**src/rtl/controlador_cruce.sv**
```systemverilog
// Two-way intersection controller: NS/EO vehicle lamps plus a pedestrian phase,
// sequenced on a prescaled tick with all-red clearance before every green.
module controlador_cruce #(
  parameter int unsigned TICK_DIV        = 500000,
  parameter int unsigned T_TODO_ROJO     = 1,
  parameter int unsigned T_ROJO_AMARILLO = 1,
  parameter int unsigned T_VERDE         = 8,
  parameter int unsigned T_VERDE_MIN     = 3,
  parameter int unsigned T_AMARILLO      = 2,
  parameter int unsigned T_PEATON        = 6
) (
  input  logic clk,
  input  logic rst,
  input  logic boton_peaton,
  output logic rojo_ns,
  output logic amarillo_ns,
  output logic verde_ns,
  output logic rojo_eo,
  output logic amarillo_eo,
  output logic verde_eo,
  output logic peaton_verde,
  output logic peticion_pendiente
);

  typedef enum logic [3:0] {
    TR_NS, RA_NS, V_NS, A_NS, TR_EO, RA_EO, V_EO, A_EO, PEATON
  } estado_t;

  estado_t     estado, estado_n;
  logic [23:0] pres;
  logic [7:0]  cnt;
  logic        tick, fin, verde_fase;

  function automatic logic [7:0] largo(estado_t e);
    case (e)
      TR_NS, TR_EO: largo = 8'(T_TODO_ROJO);
      RA_NS, RA_EO: largo = 8'(T_ROJO_AMARILLO);
      V_NS,  V_EO:  largo = 8'(T_VERDE);
      A_NS,  A_EO:  largo = 8'(T_AMARILLO);
      PEATON:       largo = 8'(T_PEATON);
      default:      largo = 8'd1;
    endcase
  endfunction

  // {rojo_ns, amarillo_ns, verde_ns, rojo_eo, amarillo_eo, verde_eo, peaton_verde}
  function automatic logic [6:0] lamparas(estado_t e);
    case (e)
      RA_NS:   lamparas = 7'b110_100_0;
      V_NS:    lamparas = 7'b001_100_0;
      A_NS:    lamparas = 7'b010_100_0;
      RA_EO:   lamparas = 7'b100_110_0;
      V_EO:    lamparas = 7'b100_001_0;
      A_EO:    lamparas = 7'b100_010_0;
      PEATON:  lamparas = 7'b100_100_1;
      default: lamparas = 7'b100_100_0;
    endcase
  endfunction

  assign tick       = (pres == 24'(TICK_DIV - 1));
  assign verde_fase = (estado == V_NS) || (estado == V_EO);

  always_comb begin
    // A pending request lets green end as soon as the minimum has elapsed.
    fin = tick && ((cnt == largo(estado) - 8'd1) ||
                   (verde_fase && peticion_pendiente && cnt >= 8'(T_VERDE_MIN - 1)));
    estado_n = estado;
    case (estado)
      TR_NS:  if (fin) estado_n = RA_NS;
      RA_NS:  if (fin) estado_n = V_NS;
      V_NS:   if (fin) estado_n = A_NS;
      A_NS:   if (fin) estado_n = TR_EO;
      TR_EO:  if (fin) estado_n = RA_EO;
      RA_EO:  if (fin) estado_n = V_EO;
      V_EO:   if (fin) estado_n = A_EO;
      A_EO:   if (fin) estado_n = peticion_pendiente ? PEATON : TR_NS;
      PEATON: if (fin) estado_n = TR_NS;
      default: begin
        fin = tick;
        if (tick) estado_n = TR_NS;
      end
    endcase
  end

  always_ff @(posedge clk or posedge rst) begin
    if (rst) begin
      estado             <= TR_NS;
      pres               <= '0;
      cnt                <= '0;
      peticion_pendiente <= 1'b0;
      {rojo_ns, amarillo_ns, verde_ns, rojo_eo, amarillo_eo, verde_eo, peaton_verde}
                         <= 7'b100_100_0;
    end else begin
      pres   <= tick ? 24'd0 : pres + 24'd1;
      if (tick) cnt <= fin ? 8'd0 : cnt + 8'd1;
      estado <= estado_n;
      // Lamps decode from the next state so they change with the state register.
      {rojo_ns, amarillo_ns, verde_ns, rojo_eo, amarillo_eo, verde_eo, peaton_verde}
             <= lamparas(estado_n);
      if (estado_n == PEATON && estado != PEATON)
        peticion_pendiente <= 1'b0;
      else if (boton_peaton && estado != PEATON)
        peticion_pendiente <= 1'b1;
    end
  end

endmodule

```
**config.mk**
```make
export PLATFORM = ihp-sg13g2
export DESIGN_NAME = controlador_cruce
export DESIGN_NICKNAME = d
export VERILOG_FILES = /design/src/rtl/controlador_cruce.sv
export SDC_FILE = /design/constraint.sdc
export NUM_CORES = 1
export LEC_CHECK = 0
export ABC_CLOCK_PERIOD_IN_PS = 3900
export BUFFER_PORTS_ARGS = -buffer_cell sg13g2_buf_4
export CAP_MARGIN = 10
export CORE_MARGIN = 17
export CORE_UTILIZATION = 64
export DETAILED_ROUTE_END_ITERATION = 8
export MAX_ROUTING_LAYER = Metal4
export PLACE_DENSITY_LB_ADDON = 0.05
export SYNTH_ARGS = -nofsm -noshare
export SYNTH_HDL_FRONTEND = slang
export SYNTH_SLANG_ARGS = --single-unit
export TNS_END_PERCENT = 50
```
**constraint.sdc**
```tcl
create_clock -name clk -period 3.9 [get_ports clk]
set_input_delay 0.195 -clock clk [delete_from_list [all_inputs] [get_ports clk]]
set_output_delay 0.195 -clock clk [all_outputs]
set_load 0.005 [all_outputs]
```
### Word level (Yosys, flattened, before mapping)

Memories as Yosys holds them, arrays and structs flattened.
Index checks and enable logic that the tools add are counted.

| storage, ports and cells | value |
|---|---|
| register bits after elaboration | 44 |
| memory bits (read-only) | 64 |
| input bits | 3 |
| output and inout port bits | 8 |
| logic and storage cells | 62 |
| memories | 1 |

Memories:

| name | depth | bits a word | rd ports | clocked after memory_dff | write ports | line | source |
|---|---|---|---|---|---|---|---|
| (name not given) | 16 | 4 | 1 | 0 | 0 | 35 | `case (e)` |

| operators by class | value |
|---|---|
| add/subtract/negate cells | 3 |
| magnitude comparators | 1 |
| equality and inequality tests | 18 |
| multiplexer cells | 18 |
| reductions and logical operators | 10 |

Operators with widths:

| kind | count |
|---|---|
| case mux 7 bit (7 select lines) | 1 |
| two-way mux 4 bit | 11 |
| case mux 4 bit (9 select lines) | 1 |
| == test 4 x 3 -> 1 bit, second input constant | 7 |
| adder 24 x 1 -> 24 bit, second input constant | 1 |
| == test 24 x 19 -> 1 bit, second input constant | 1 |
| two-way mux 24 bit | 1 |
| == test 4 x 2 -> 1 bit, second input constant | 4 |
| OR reduction 9 bit | 1 |
| adder 8 x 1 -> 8 bit, second input constant | 1 |
| == test 4 x 1 -> 1 bit, second input constant | 2 |
| == test 4 bit, second input constant | 2 |
| == test 8 bit | 1 |
| greater-or-equal comparator 8 x 2 -> 1 bit, second input constant | 1 |
| two-way mux 8 bit | 1 |
| subtractor 8 x 1 -> 8 bit, second input constant | 1 |
| logical AND 1 bit | 5 |
| logical NOT 4 bit | 1 |
| != test 4 bit, second input constant | 1 |
| two-way mux 1 bit | 3 |
| logical OR 1 bit | 2 |
| nonzero test 2 bit | 1 |

### Longest topological paths before layout

Gate-level depths: netlist of the first run.

| logic depth | value |
|---|---|
| word-level depth | 11 |
| depth in mapped cells | 8 |
| mapped depth without buffers | 7 |

### Least setup slack after synthesis of the first run

OpenSTA, ideal clock, no wires.

| timing path | value |
|---|---|
| path kind | reg2reg |
| start | register pres[1] |
| end | register amarillo_ns |
| library setup time | 133 ps |
| arrival | 1258 ps |
| required time | 3767 ps |
| slack | 2510 ps |
| stages on the path, launching flop included | 9 |
| buffers on the path | 1 |
| clock period less this slack | 1390 ps |
| path through | dfrbpq_1 -> and4_1 -> and2_2 -> buf_8 -> nand4_1 -> nor4_2 -> mux2_2 -> nand4_1 -> nor3_1 |

| between the ends | value |
|---|---|
| longest elaborated chain between the ends | 6 |
| elaborated cells between the ends (all ways) | 21 |
| classes of those cells | eq/ne (8); mux (12); reduce/logical (1) |

Ends and longest elaborated chain:

| element | line | source |
|---|---|---|
| from (decl) | 30 | `logic [23:0] pres;` |
| from (signal assigned) | 93 | `pres <= tick ? 24'd0 : pres + 24'd1;` |
| == test 24 x 19 -> 1 bit (*) | 59 | `assign tick = (pres == 24'(TICK_DIV - 1));` |
| logical AND 1 bit | 64 | `fin = tick && ((cnt == largo(estado) - 8'd1) \|\|` |
| two-way mux 4 bit (tied with other cells) | 76 | `PEATON: if (fin) estado_n = TR_NS;` |
| case mux 4 bit (9 select lines) (*) | 67 | `case (estado)` |
| == test 4 bit (tied with other cells) | 47 | `case (e)` |
| case mux 7 bit (7 select lines) (*) | 47 |  |
| to (decl) | 16 | `output logic amarillo_ns,` |

Every way passes the cells marked *; elsewhere a longest branch is shown, timed or not.
A chain may end at the register's enable or synchronous reset.

### Worst setup path in the final report of the first run

| timing path | value |
|---|---|
| start | register estado[3] |
| end | register verde_ns |

| between the ends | value |
|---|---|
| longest elaborated chain between the ends | 10 |
| elaborated cells between the ends (all ways) | 36 |
| classes of those cells | add/sub (1); eq/ne (16); mux (12); reduce/logical (6); memory (1) |

Ends and longest elaborated chain:

| element | line | source |
|---|---|---|
| from (decl) | 29 | `estado_t estado, estado_n;` |
| from (signal assigned) | 95 | `estado <= estado_n;` |
| parallel branches: the longest is 7 deep, another holds subtractor 8 x 1 -> 8 bit | - |  |
| case mux 4 bit (9 select lines) (*) | 67 |  |
| == test 4 bit (tied with other cells) | 47 |  |
| case mux 7 bit (7 select lines) (*) | 47 |  |
| to (decl) | 17 | `output logic verde_ns,` |

Mark *: on every way between the ends.

==> results of run 1 <==
## critical path: cells and delay by family, from the launching register on
kind                   cells  cell delay (ns)
AO/OA/AOI/OAI              3             0.30
buffers and inverters      2             0.32
flip-flops                 1             0.20
AND/OR/NAND/NOR            4             0.79
## final cells by class
type	instances	area (um2)
Fill cell	269	1600
Multi-Input combinational cell	168	1770
Clock inverter	4	21.8
Inverter	14	76.2
Clock buffer	9	131
Timing Repair Buffer	22	232
Sequential cell	44	2160
## per-stage QoR
stage	utilization, %	area [um2]
global placement	70.7	4230
global route	73.2	4390
floorplan	-	4060
CTS	73.2	4390
finish	73.2	4390
detailed placement	70.7	4230
## worst paths after layout
check,start,end,slack (ns)
max,estado[3],verde_ns,2.17
min,boton_peaton,peticion_pendiente,0.16
max reg2reg,estado[3],verde_ns,2.17
min reg2reg,estado[3],rojo_ns,0.28
max in group asynchronous,rst,rojo_eo,2.90
min in group asynchronous,rst,pres[0],0.27
## layer usage
layer | wire length (um) | part of all wire [%] | global-route usage (%) | up-vias
Metal3 | 2590 | 45 | 9.99 | 45
Metal5 | 0 | 0 | - | -
Metal4 | 208 | 3.6 | 0.112 | 0
Metal1 | - | - | - | 887
Metal2 | 2970 | 51 | 17.5 | 792
## cell usage after synthesis (2+ instances only)
cell,count,area (um2)
dfrbpq_1,44,2160
nor2_1,27,196
nand2_1,23,167
xnor2_1,21,305
nand3_1,18,163
inv_1,14,76.2
xor2_1,11,160
a21oi_1,8,72.6
nand4_1,8,87.1
nor3_1,7,63.5
and4_1,5,72.6
nor4_1,5,54.4
o21ai_1,5,45.4
nor2b_1,4,36.3
nand2b_1,3,27.2
nor3_2,3,49.0
a21o_1,2,25.4
a221oi_1,2,29.0
a22oi_1,2,21.7
and2_1,2,18.1
and3_1,2,25.4
buf_1,2,14.5
nor4_2,2,43.5
or3_1,2,25.4
or4_1,2,29.0
## report_power, final
| part | internal (uW) | total (uW) | switching, uW |
|---|---|---|---|
| clock | 87.7 | 181 | 92.7 |
| sequential | 603 | 603 | 0 |
| combinational | 1.93 | 7.95 | 6.00 |
| total | 693 | 791 | 98.7 |
## cells by family (layout without fill, tap and decap cells)
family | Yosys count | after routing | share of synthesized area, %
AND/OR/NAND/NOR | 116 | 116 | 26.8
buffers and inverters | 19 | 49 | 3.39
AO/OA/AOI/OAI | 19 | 19 | 4.78
XOR/XNOR | 32 | 32 | 11.4
flip-flops | 44 | 44 | 53.1
multiplexers | 1 | 1 | 0.491
==> metrics.txt, run 1 <==
commonest non-fill, non-tap cell in the layout dfrbpq_1; Worst path max stage delay 0.29 ns; biggest regs pres x24, cnt x8, estado x4; Max Cap Viol 0; final setup vio count 0; post-route worst setup slack 2.17 ns; initial antenna violation count 0; global-route wire length before repair 9760 um; Setup crit end kind register; CP max-delay cell nor3_2; post-route ant nets 0; critical-path cell list buf_1 > buf_1 > nor2b_1 > a22oi_1 > nand4_1 > nor3_2 > nand4_1 > a21o_1 > a21oi_1; Tot GR Track Use 9.27%; RSZ-0062 raised after global routing no; die height 114 um; grt ovf 0; commonest cells after routing, fill and taps aside dfrbpq_1 (44), nor2_1 (27), nand2_1 (23); data required time at the worst endpoint 3.99 ns; post-DR wirelength/cell 22.1 um; relative slew slack 87.7%; Slew Viols, Final 0; synth-to-layout area growth 7.95%; min cycle time layout 1.73 ns; Max Fanout on Critical Path 8; Antenna diodes 0; die area 12,900 um2; CTS H-tree lvls 3; fin nets 262; Site Rows 20; status finished clean; Initial DRT Pass Iterations 4; Routed WL 5760 um; register with the most flip-flops pres; Synth Register Bits 44; core area 5990 um2; number of global-route vias before repair 1,706; worst hold slack 0.157 ns; Max Root-Sink Buffers 2; Seq/Total Area, Yosys 53.1%; placed wire-length estimate 4400 um; cell area after synthesis 4060 um2; vias 1,724; r2r worst-path depth 9; Startpoint Class register; PortBufs 10; Worst-Skew Late Latency 0.22 ns; Fin. Hold Viols 0; post-CTS sizing 0; Most used DFF post-synth dfrbpq_1; syn nets 234; CTS tree done; Reg clk slew, reported paths 0.04 ns; share of cells above drive strength 1 10.3%; Setup WS pre-CTS 2.22 ns; Max Clock Freq 0.576 GHz; Lkg Pwr 0.121 uW; YS warnings 1; syn_area_per_cell 17.6 um2; Hold Crit Class input pin to register; CP arrival 1.83 ns; die width 114 um; Root Buffer buf_4; CTS sink count 44; final non-filler cell total 261; setup repair bufs after CTS 0; Tcrit/Tclk final 44.5%; Crit Path Class register to register; Worst-Margin Slew 0.308 ns; final RePlAce weighted congestion 0.560; Post-CTS Hold Buffers 0; tap cell count 0; DRC viols 0; initial DRC count 105; VDD IR max 1.33 mV; sum of negative setup slack 0 ns; initial core utilization 67.8%; pins over their fanout limit 0; max reg flops 24; final clock skew 0.00338 ns; IO Pins 11; total power 791 uW; Mapped Cells 231; dpl cells 248; Via-to-Cell Ratio 6.61; pin count of the biggest net entering global routing 9; Worst Hold Depth 3; Distinct cells, synth 32; P per Cell Area 180 nW/um2; TritonCTS Buffers 9
No activity file was read; power rests on OpenSTA's default activity.
==> inputs of run 2 (changes only) <==
- ABC_AREA: unset -> 1
- ABC_CLOCK_PERIOD_IN_PS: 3900 -> 1560
- CORE_UTILIZATION: 64 -> 54
- clock period: 3.9 -> 1.56 ns (I/O delays scaled with it)
==> metrics.txt, run 2 <==
status finished clean; Comb power frac 1.0% (about the same); commonest non-fill, non-tap cell in the layout buf_1; final clock skew 0.00788 ns (+0.00450 ns); IO Pins 11 (unchanged); commonest cells in the netlist inv_1 (47), dfrbpq_1 (44), nor2_1 (30); cell area after synthesis 3850 um2 (-5.2%); Hold Path Sink peticion_pendiente; Site Rows 21 (+5.0%); die height 118 um (+4.2%); Metal4 WL post-DR 158 um (-24%); Worst Hold Depth 3 (unchanged); initial DRC count 85 (-19%); Tcrit/Tclk final 100% (+55 points); synth-to-layout area growth 26.2%; CP arrival 1.66 ns (-0.17 ns); initial antenna violation count 0 (unchanged); CTS H-tree lvls 3 (unchanged); CTS tree done; Max Fanout on Critical Path 3 (-5); Post-CTS Hold Buffers 0 (unchanged); Max Root-Sink Buffers 2 (unchanged); grt ovf 0 (unchanged); YS warnings 1 (unchanged); Max Cap Viol 0 (unchanged); Startpoint Class register; Hold Crit Class input pin to register; switching power 258 uW (+160%); CP max-delay cell dfrbpq_2; syn_area_per_cell 15.9 um2 (-9.9%); CTS sink count 44 (unchanged); initial core utilization 57.8% (-10 points); Via-to-Cell Ratio 5.42 (-18%); Synth Register Bits 44 (unchanged); Slew Viols, Final 0 (unchanged); P per Cell Area 414 nW/um2 (+130%); max reg flops 24 (unchanged); Reg area 2160 um2 (+0.34%); critical hold path startpoint boton_peaton; final RePlAce weighted congestion 0.547 (-2.2%); Most used DFF post-synth dfrbpq_1; Max Clock Freq 0.641 GHz (+11%); vias 1,876 (+8.8%); Cell Area, Placed 4310 um2 (+1.8%); Reg clk slew, reported paths 0.04 ns (about the same); worst r2r src pres[1]; fin nets 344 (+31%); FILL cells 310 (+15%); multi-input logic area 1520 um2 (-14%); Yosys top cell area share 56.0% (+2.9 points); Worst path max stage delay 0.20 ns (-0.09 ns); tap cell count 0 (unchanged); Worst-Margin Slew 0.227 ns (-0.0812 ns); worst hold slack 0.0554 ns (-0.102 ns); Seq/Total Area, Yosys 56.0% (+2.9 points); internal power 1760 uW (+150%); number of global-route vias before repair 1,909 (+12%); Crit Path Class register to register; post-route ant nets 0 (unchanged); Fin. Hold Viols 0 (unchanged); Tot GR Track Use 9.30% (+0.026 points); switching share of total power 12.8% (+0.36 points); Metal2 Wirelength 3550 um (+20%); biggest regs pres x24, cnt x8, estado x4; sequential share of power 74.9% (-1.3 points); reg2reg end cnt[7]; data required time at the worst endpoint 1.66 ns (-2.33 ns); DRC viols 0 (unchanged); Initial DRT Pass Iterations 4 (unchanged); pins over their fanout limit 0 (unchanged); Antenna diodes 0 (unchanged); power share of the clock group 24.1% (+1.3 points); WP buf/inv 3 (+1); post-DR wirelength/cell 18.5 um (-16%); design area 4860 um2 (+11%); register with the most flip-flops pres; RSZ-0062 raised after global routing yes; VDD IR max 4.32 mV (+220%); pin count of the biggest net entering global routing 9 (unchanged); Distinct cells, synth 18 (-44%); core area 6670 um2 (+11%); syn nets 246 (+5.1%); placed wire-length estimate 4460 um (+1.5%); global-route wire length before repair 10,700 um (+10%); most common cell in the netlist inv_1; critical-path cell list nand2_2 > nor3_2 > buf_1 > and3_1 > nand4_1 > buf_1 > inv_1 > nand4_1 > nor3_1 > xnor2_1 > nor2_1; final setup vio count 0 (unchanged); r2r worst-path depth 11 (+2); cell taking the most area after synthesis dfrbpq_1; Root Buffer buf_4; dominant cells by area after synthesis dfrbpq_1 (56%), inv_1 (6.6%), nor2_1 (5.7%), nor3_1 (5.7%), xnor2_1 (4.5%); relative slew slack 90.9% (+3.2 points); die area 14,000 um2 (+8.6%); CP delay by family, top simple AND/OR/NAND/NOR gates; min cycle time layout 1.56 ns (-0.176 ns); Routed WL 6390 um (+11%); die width 118 um (+4.2%); PortBufs 10 (unchanged); commonest cells after routing, fill and taps aside buf_1 (70), inv_1 (48), dfrbpq_1 (40); TritonCTS Buffers 9 (unchanged); R2R setup slack 0.0006 ns (-2.16 ns); Worst-Skew Late Latency 0.22 ns (about the same); Lkg Pwr 0.138 uW (+14%); Mapped Cells 243 (+5.2%); Metal3 wire len 2680 um (+3.6%); Setup crit end kind register; share of cells above drive strength 1 16.2% (+5.8 points)
-- run 2: cell count changes after synthesis, sizes merged, moves of 3 or more --
| cell | before | now |
|---|---|---|
| buf | 5 | 0 |
| xor2 | 11 | 2 |
| nor3 | 10 | 28 |
| xnor2 | 21 | 12 |
| nor2b | 5 | 0 |
| nand3 | 18 | 12 |
| nor2 | 27 | 31 |
| inv | 14 | 47 |
| and4 | 5 | 0 |
| o21ai | 5 | 10 |
| nand2b | 3 | 0 |
-- run 2: timing repair --
| action | in CTS | in global routing |
|---|---|---|
| pin swaps | 13 | 14 |
| endpoints found under the setup margin | 6 | 25 |
| setup buffers | 28 | 13 |
| gates resized for setup | 7 | 22 |
-- run 2: worst min-delay path, stage by stage --
cell,delay [ns]
buf_4,0.06
nand2_1,0.03
a22oi_1,0.07
-- run 2: how the worst max path moves through the flow --
stage	slack, ns	cells after the start	start	endpoint
2_1_floorplan	-0.23	10	pres[1]	pres[23]
3_3_place_gp	-0.004	11	estado[1]	verde_ns
3_5_place_dp	-0.08	11	pres[1]	pres[23]
4_1_cts	-0.06	11	pres[0]	pres[23]
5_1_grt	-0.17	13	pres[2]	pres[18]
6_report	0.0006	11	pres[1]	cnt[7]
-- run 2: layer usage --
metal	vias up	part of all wire (%)	GRT usage, %
Metal1	1041	-	-
Metal2	805	56	17.5
Metal3	30	42	9.88
Metal4	0	2.5	0.270
Metal5	-	0	-
-- run 2: power groups by stage --
stage          clock network, uW  registers, uW  logic (uW)
2_1_floorplan                  0           1530        10.8
3_3_place_gp                   0           1530        21.1
3_5_place_dp                   0           1530        21.8
5_1_grt                      553           1500        23.8
6_report                     485           1510        20.9
4_1_cts                      501           1510        21.7
-- run 2: logic make-up (layout without fill, tap and decap cells) --
family	after synthesis	count (layout)	synth area share (%)
AOI/OAI and AO/OA	22	22	5.27
xor gates and xnor gates	14	14	5.28
buffers and inverters	47	150	6.64
DFF	44	44	56.0
and+or+nand+nor	116	116	26.8
-- run 2: cell type report --
| type | instances | area share (%) |
|---|---|---|
| flip-flops and latches | 44 | 44.5 |
| multi-input cells | 152 | 31.3 |
| repair buffers | 87 | 15.1 |
| inverters | 47 | 5.52 |
| clock buffers | 12 | 3.13 |
| clock inverters | 4 | 0.448 |
-- run 2: metrics by stage --
step | total power [uW] | setup WS (ns) | utilization, % | instances | setup TNS [ns]
global placement | 1550 | -0.00447 | 64.7 | 295 | -0.00518
finish | 2010 | 0.000648 | 72.9 | 346 | 0
global route | 2080 | -0.166 | 72.9 | 346 | -1.57
CTS | 2030 | -0.0600 | 70.6 | 338 | -0.197
detailed placement | 1550 | -0.0750 | 64.7 | 295 | -0.238
floorplan | 1540 | -0.225 | - | 243 | -1.02
==> inputs of run 3 (changes only) <==
- ABC_AREA: 1 -> unset
==> metrics.txt, run 3 (synthesized netlist as in run 1, its figures left out) <==
vias 1,778 (-5.2%); design area 4680 um2 (-3.7%); post-route worst setup slack 0.0864 ns (+0.0857 ns); Max Fanout on Critical Path 5 (+2); Startpoint Class register; sequential share of power 76.3% (+1.4 points); Tot GR Track Use 8.67% (-0.63 points); CP max-delay cell dfrbpq_1; Cell Area, Placed 4310 um2 (about the same); core area 7190 um2 (+7.8%); Tcrit/Tclk final 94.5% (-5.5 points); min cycle time layout 1.47 ns (-0.0857 ns); P per Cell Area 423 nW/um2 (+2.1%); power share of the clock group 22.7% (-1.4 points); commonest cells after routing, fill and taps aside dfrbpq_1 (40), buf_1 (35), nor2_1 (27); CP arrival 1.58 ns (-0.08 ns); Root Buffer buf_4; final RePlAce weighted congestion 0.572 (+4.5%); number of global-route vias before repair 1,769 (-7.3%); tap cell count 0 (unchanged); Post-CTS Hold Buffers 0 (unchanged); Slew Viols, Final 0 (unchanged); IO Pins 11 (unchanged); Crit Path Class register to register; data required time at the worst endpoint 1.67 ns (about the same); CTS H-tree lvls 3 (unchanged); final setup vio count 0 (unchanged); status finished clean; Worst-Margin Slew 0.245 ns (+0.0176 ns); Reg clk slew, reported paths 0.04 ns (about the same); RSZ-0062 raised after global routing yes; internal power 1730 uW (-1.3%); Setup WS pre-CTS 0.0324 ns (+0.107 ns); max reg flops 24 (unchanged); fin nets 290 (-16%); worst hold slack 0.0300 ns (-0.0254 ns); share of cells above drive strength 1 14.9% (-1.3 points); Antenna diodes 0 (unchanged); FILL cells 379 (+22%); biggest regs pres x24, cnt x8, estado x4; pin count of the biggest net entering global routing 9 (unchanged); dpl cells 258 (-13%); placed wire-length estimate 4510 um (+1.0%); global-route wire length before repair 10,200 um (-5.4%); DRC viols 0 (unchanged); post-route ant nets 0 (unchanged); CTS tree done; synth-to-layout area growth 15.2%; commonest non-fill, non-tap cell in the layout dfrbpq_1; TritonCTS Buffers 9 (unchanged); Initial DRT Pass Iterations 4 (unchanged); crit-path most repeated cell nand3_1; sum of negative setup slack 0 ns (unchanged); VDD IR max 5.28 mV (+22%); pins over their fanout limit 0 (unchanged); relative slew slack 90.2% (-0.70 points); Comb power frac 1.0% (about the same); Worst-Skew Late Latency 0.22 ns (about the same); register with the most flip-flops pres; Routed WL 6240 um (-2.3%); Lkg Pwr 0.177 uW (+28%); Worst path max stage delay 0.21 ns (about the same); final non-filler cell total 289 (-16%); Fin. Hold Viols 0 (unchanged); switching power 246 uW (-5.0%); Hold Crit Class input pin to register; Max Clock Freq 0.679 GHz (+5.8%); initial antenna violation count 0 (unchanged); Site Rows 22 (+4.8%); PortBufs 10 (unchanged); grt ovf 0 (unchanged); die width 121 um (+1.9%); initial DRC count 98 (+15%); Max Cap Viol 0 (unchanged); Max Root-Sink Buffers 2 (unchanged); critical-path cell list buf_1 > and4_1 > nand3_1 > nor3_2 > nand3_1 > nor2_1 > nand3_1 > xnor2_1; die area 14,600 um2 (+3.9%); post-DR wirelength/cell 21.6 um (+17%); Setup crit end kind register; switching share of total power 12.4% (-0.43 points); final clock skew 0.00255 ns (-0.00533 ns); Via-to-Cell Ratio 6.15 (+13%); CTS sink count 44 (unchanged); die height 121 um (+1.9%); initial core utilization 56.5% (-1.2 points)
-- run 3: final cells by class --
cell class	count	area (um2)	share of cell area, %
Sequential cell	44	2160	46.2
Multi-Input combinational cell	168	1800	38.5
Timing Repair Buffer	50	488	10.4
Clock buffer	9	131	2.79
Inverter	14	76.2	1.63
Clock inverter	4	21.8	0.465
-- run 3: final timing paths --
path	start	end	slack, ns	cells after the start
max	pres[9]	pres[23]	0.09	8
min	boton_peaton	peticion_pendiente	0.03	3
max reg2reg	pres[9]	pres[23]	0.09	8
min reg2reg	pres[0]	pres[0]	0.27	1
max in group asynchronous	rst	pres[21]	0.89	4
min in group asynchronous	rst	pres[3]	0.21	2
-- run 3: power groups by stage --
stage | Sequential (uW) | Clock [uW] | Combinational (uW)
floorplan | 1530 | 0 | 10.8
global placement | 1530 | 0 | 19.9
detailed placement | 1530 | 0 | 20.6
CTS | 1510 | 467 | 20.6
global route | 1510 | 510 | 22.7
finish | 1510 | 450 | 19.9
-- run 3: layer usage --
metal	routed length, um	vias up	global-route usage (%)	part of all wire, %
Metal4	114	0	0	1.8
Metal5	0	-	-	0
Metal2	3390	807	15.6	54
Metal1	-	942	-	-
Metal3	2740	29	9.97	44
-- run 3: critical path, delay by kind of cell, from the launching register on --
kind / cells / cell delay, ns
AND/OR/NAND/NOR: 6 / 0.91
flip-flops: 1 / 0.21
buffers and inverters: 1 / 0.14
XOR/XNOR: 1 / 0.10
-- run 3: repair_timing --
action / CTS / global route
gates resized for setup: 0 / 18
setup buffers: 0 / 18
setup endpoints to repair: 0 / 18
-- run 3: stage by stage --
stage | utilization [%] | total power (uW)
2_1_floorplan | - | 1540
3_3_place_gp | 60.0 | 1550
3_5_place_dp | 60.0 | 1550
4_1_cts | 62.1 | 1990
5_1_grt | 65.2 | 2040
6_report | 65.2 | 1980
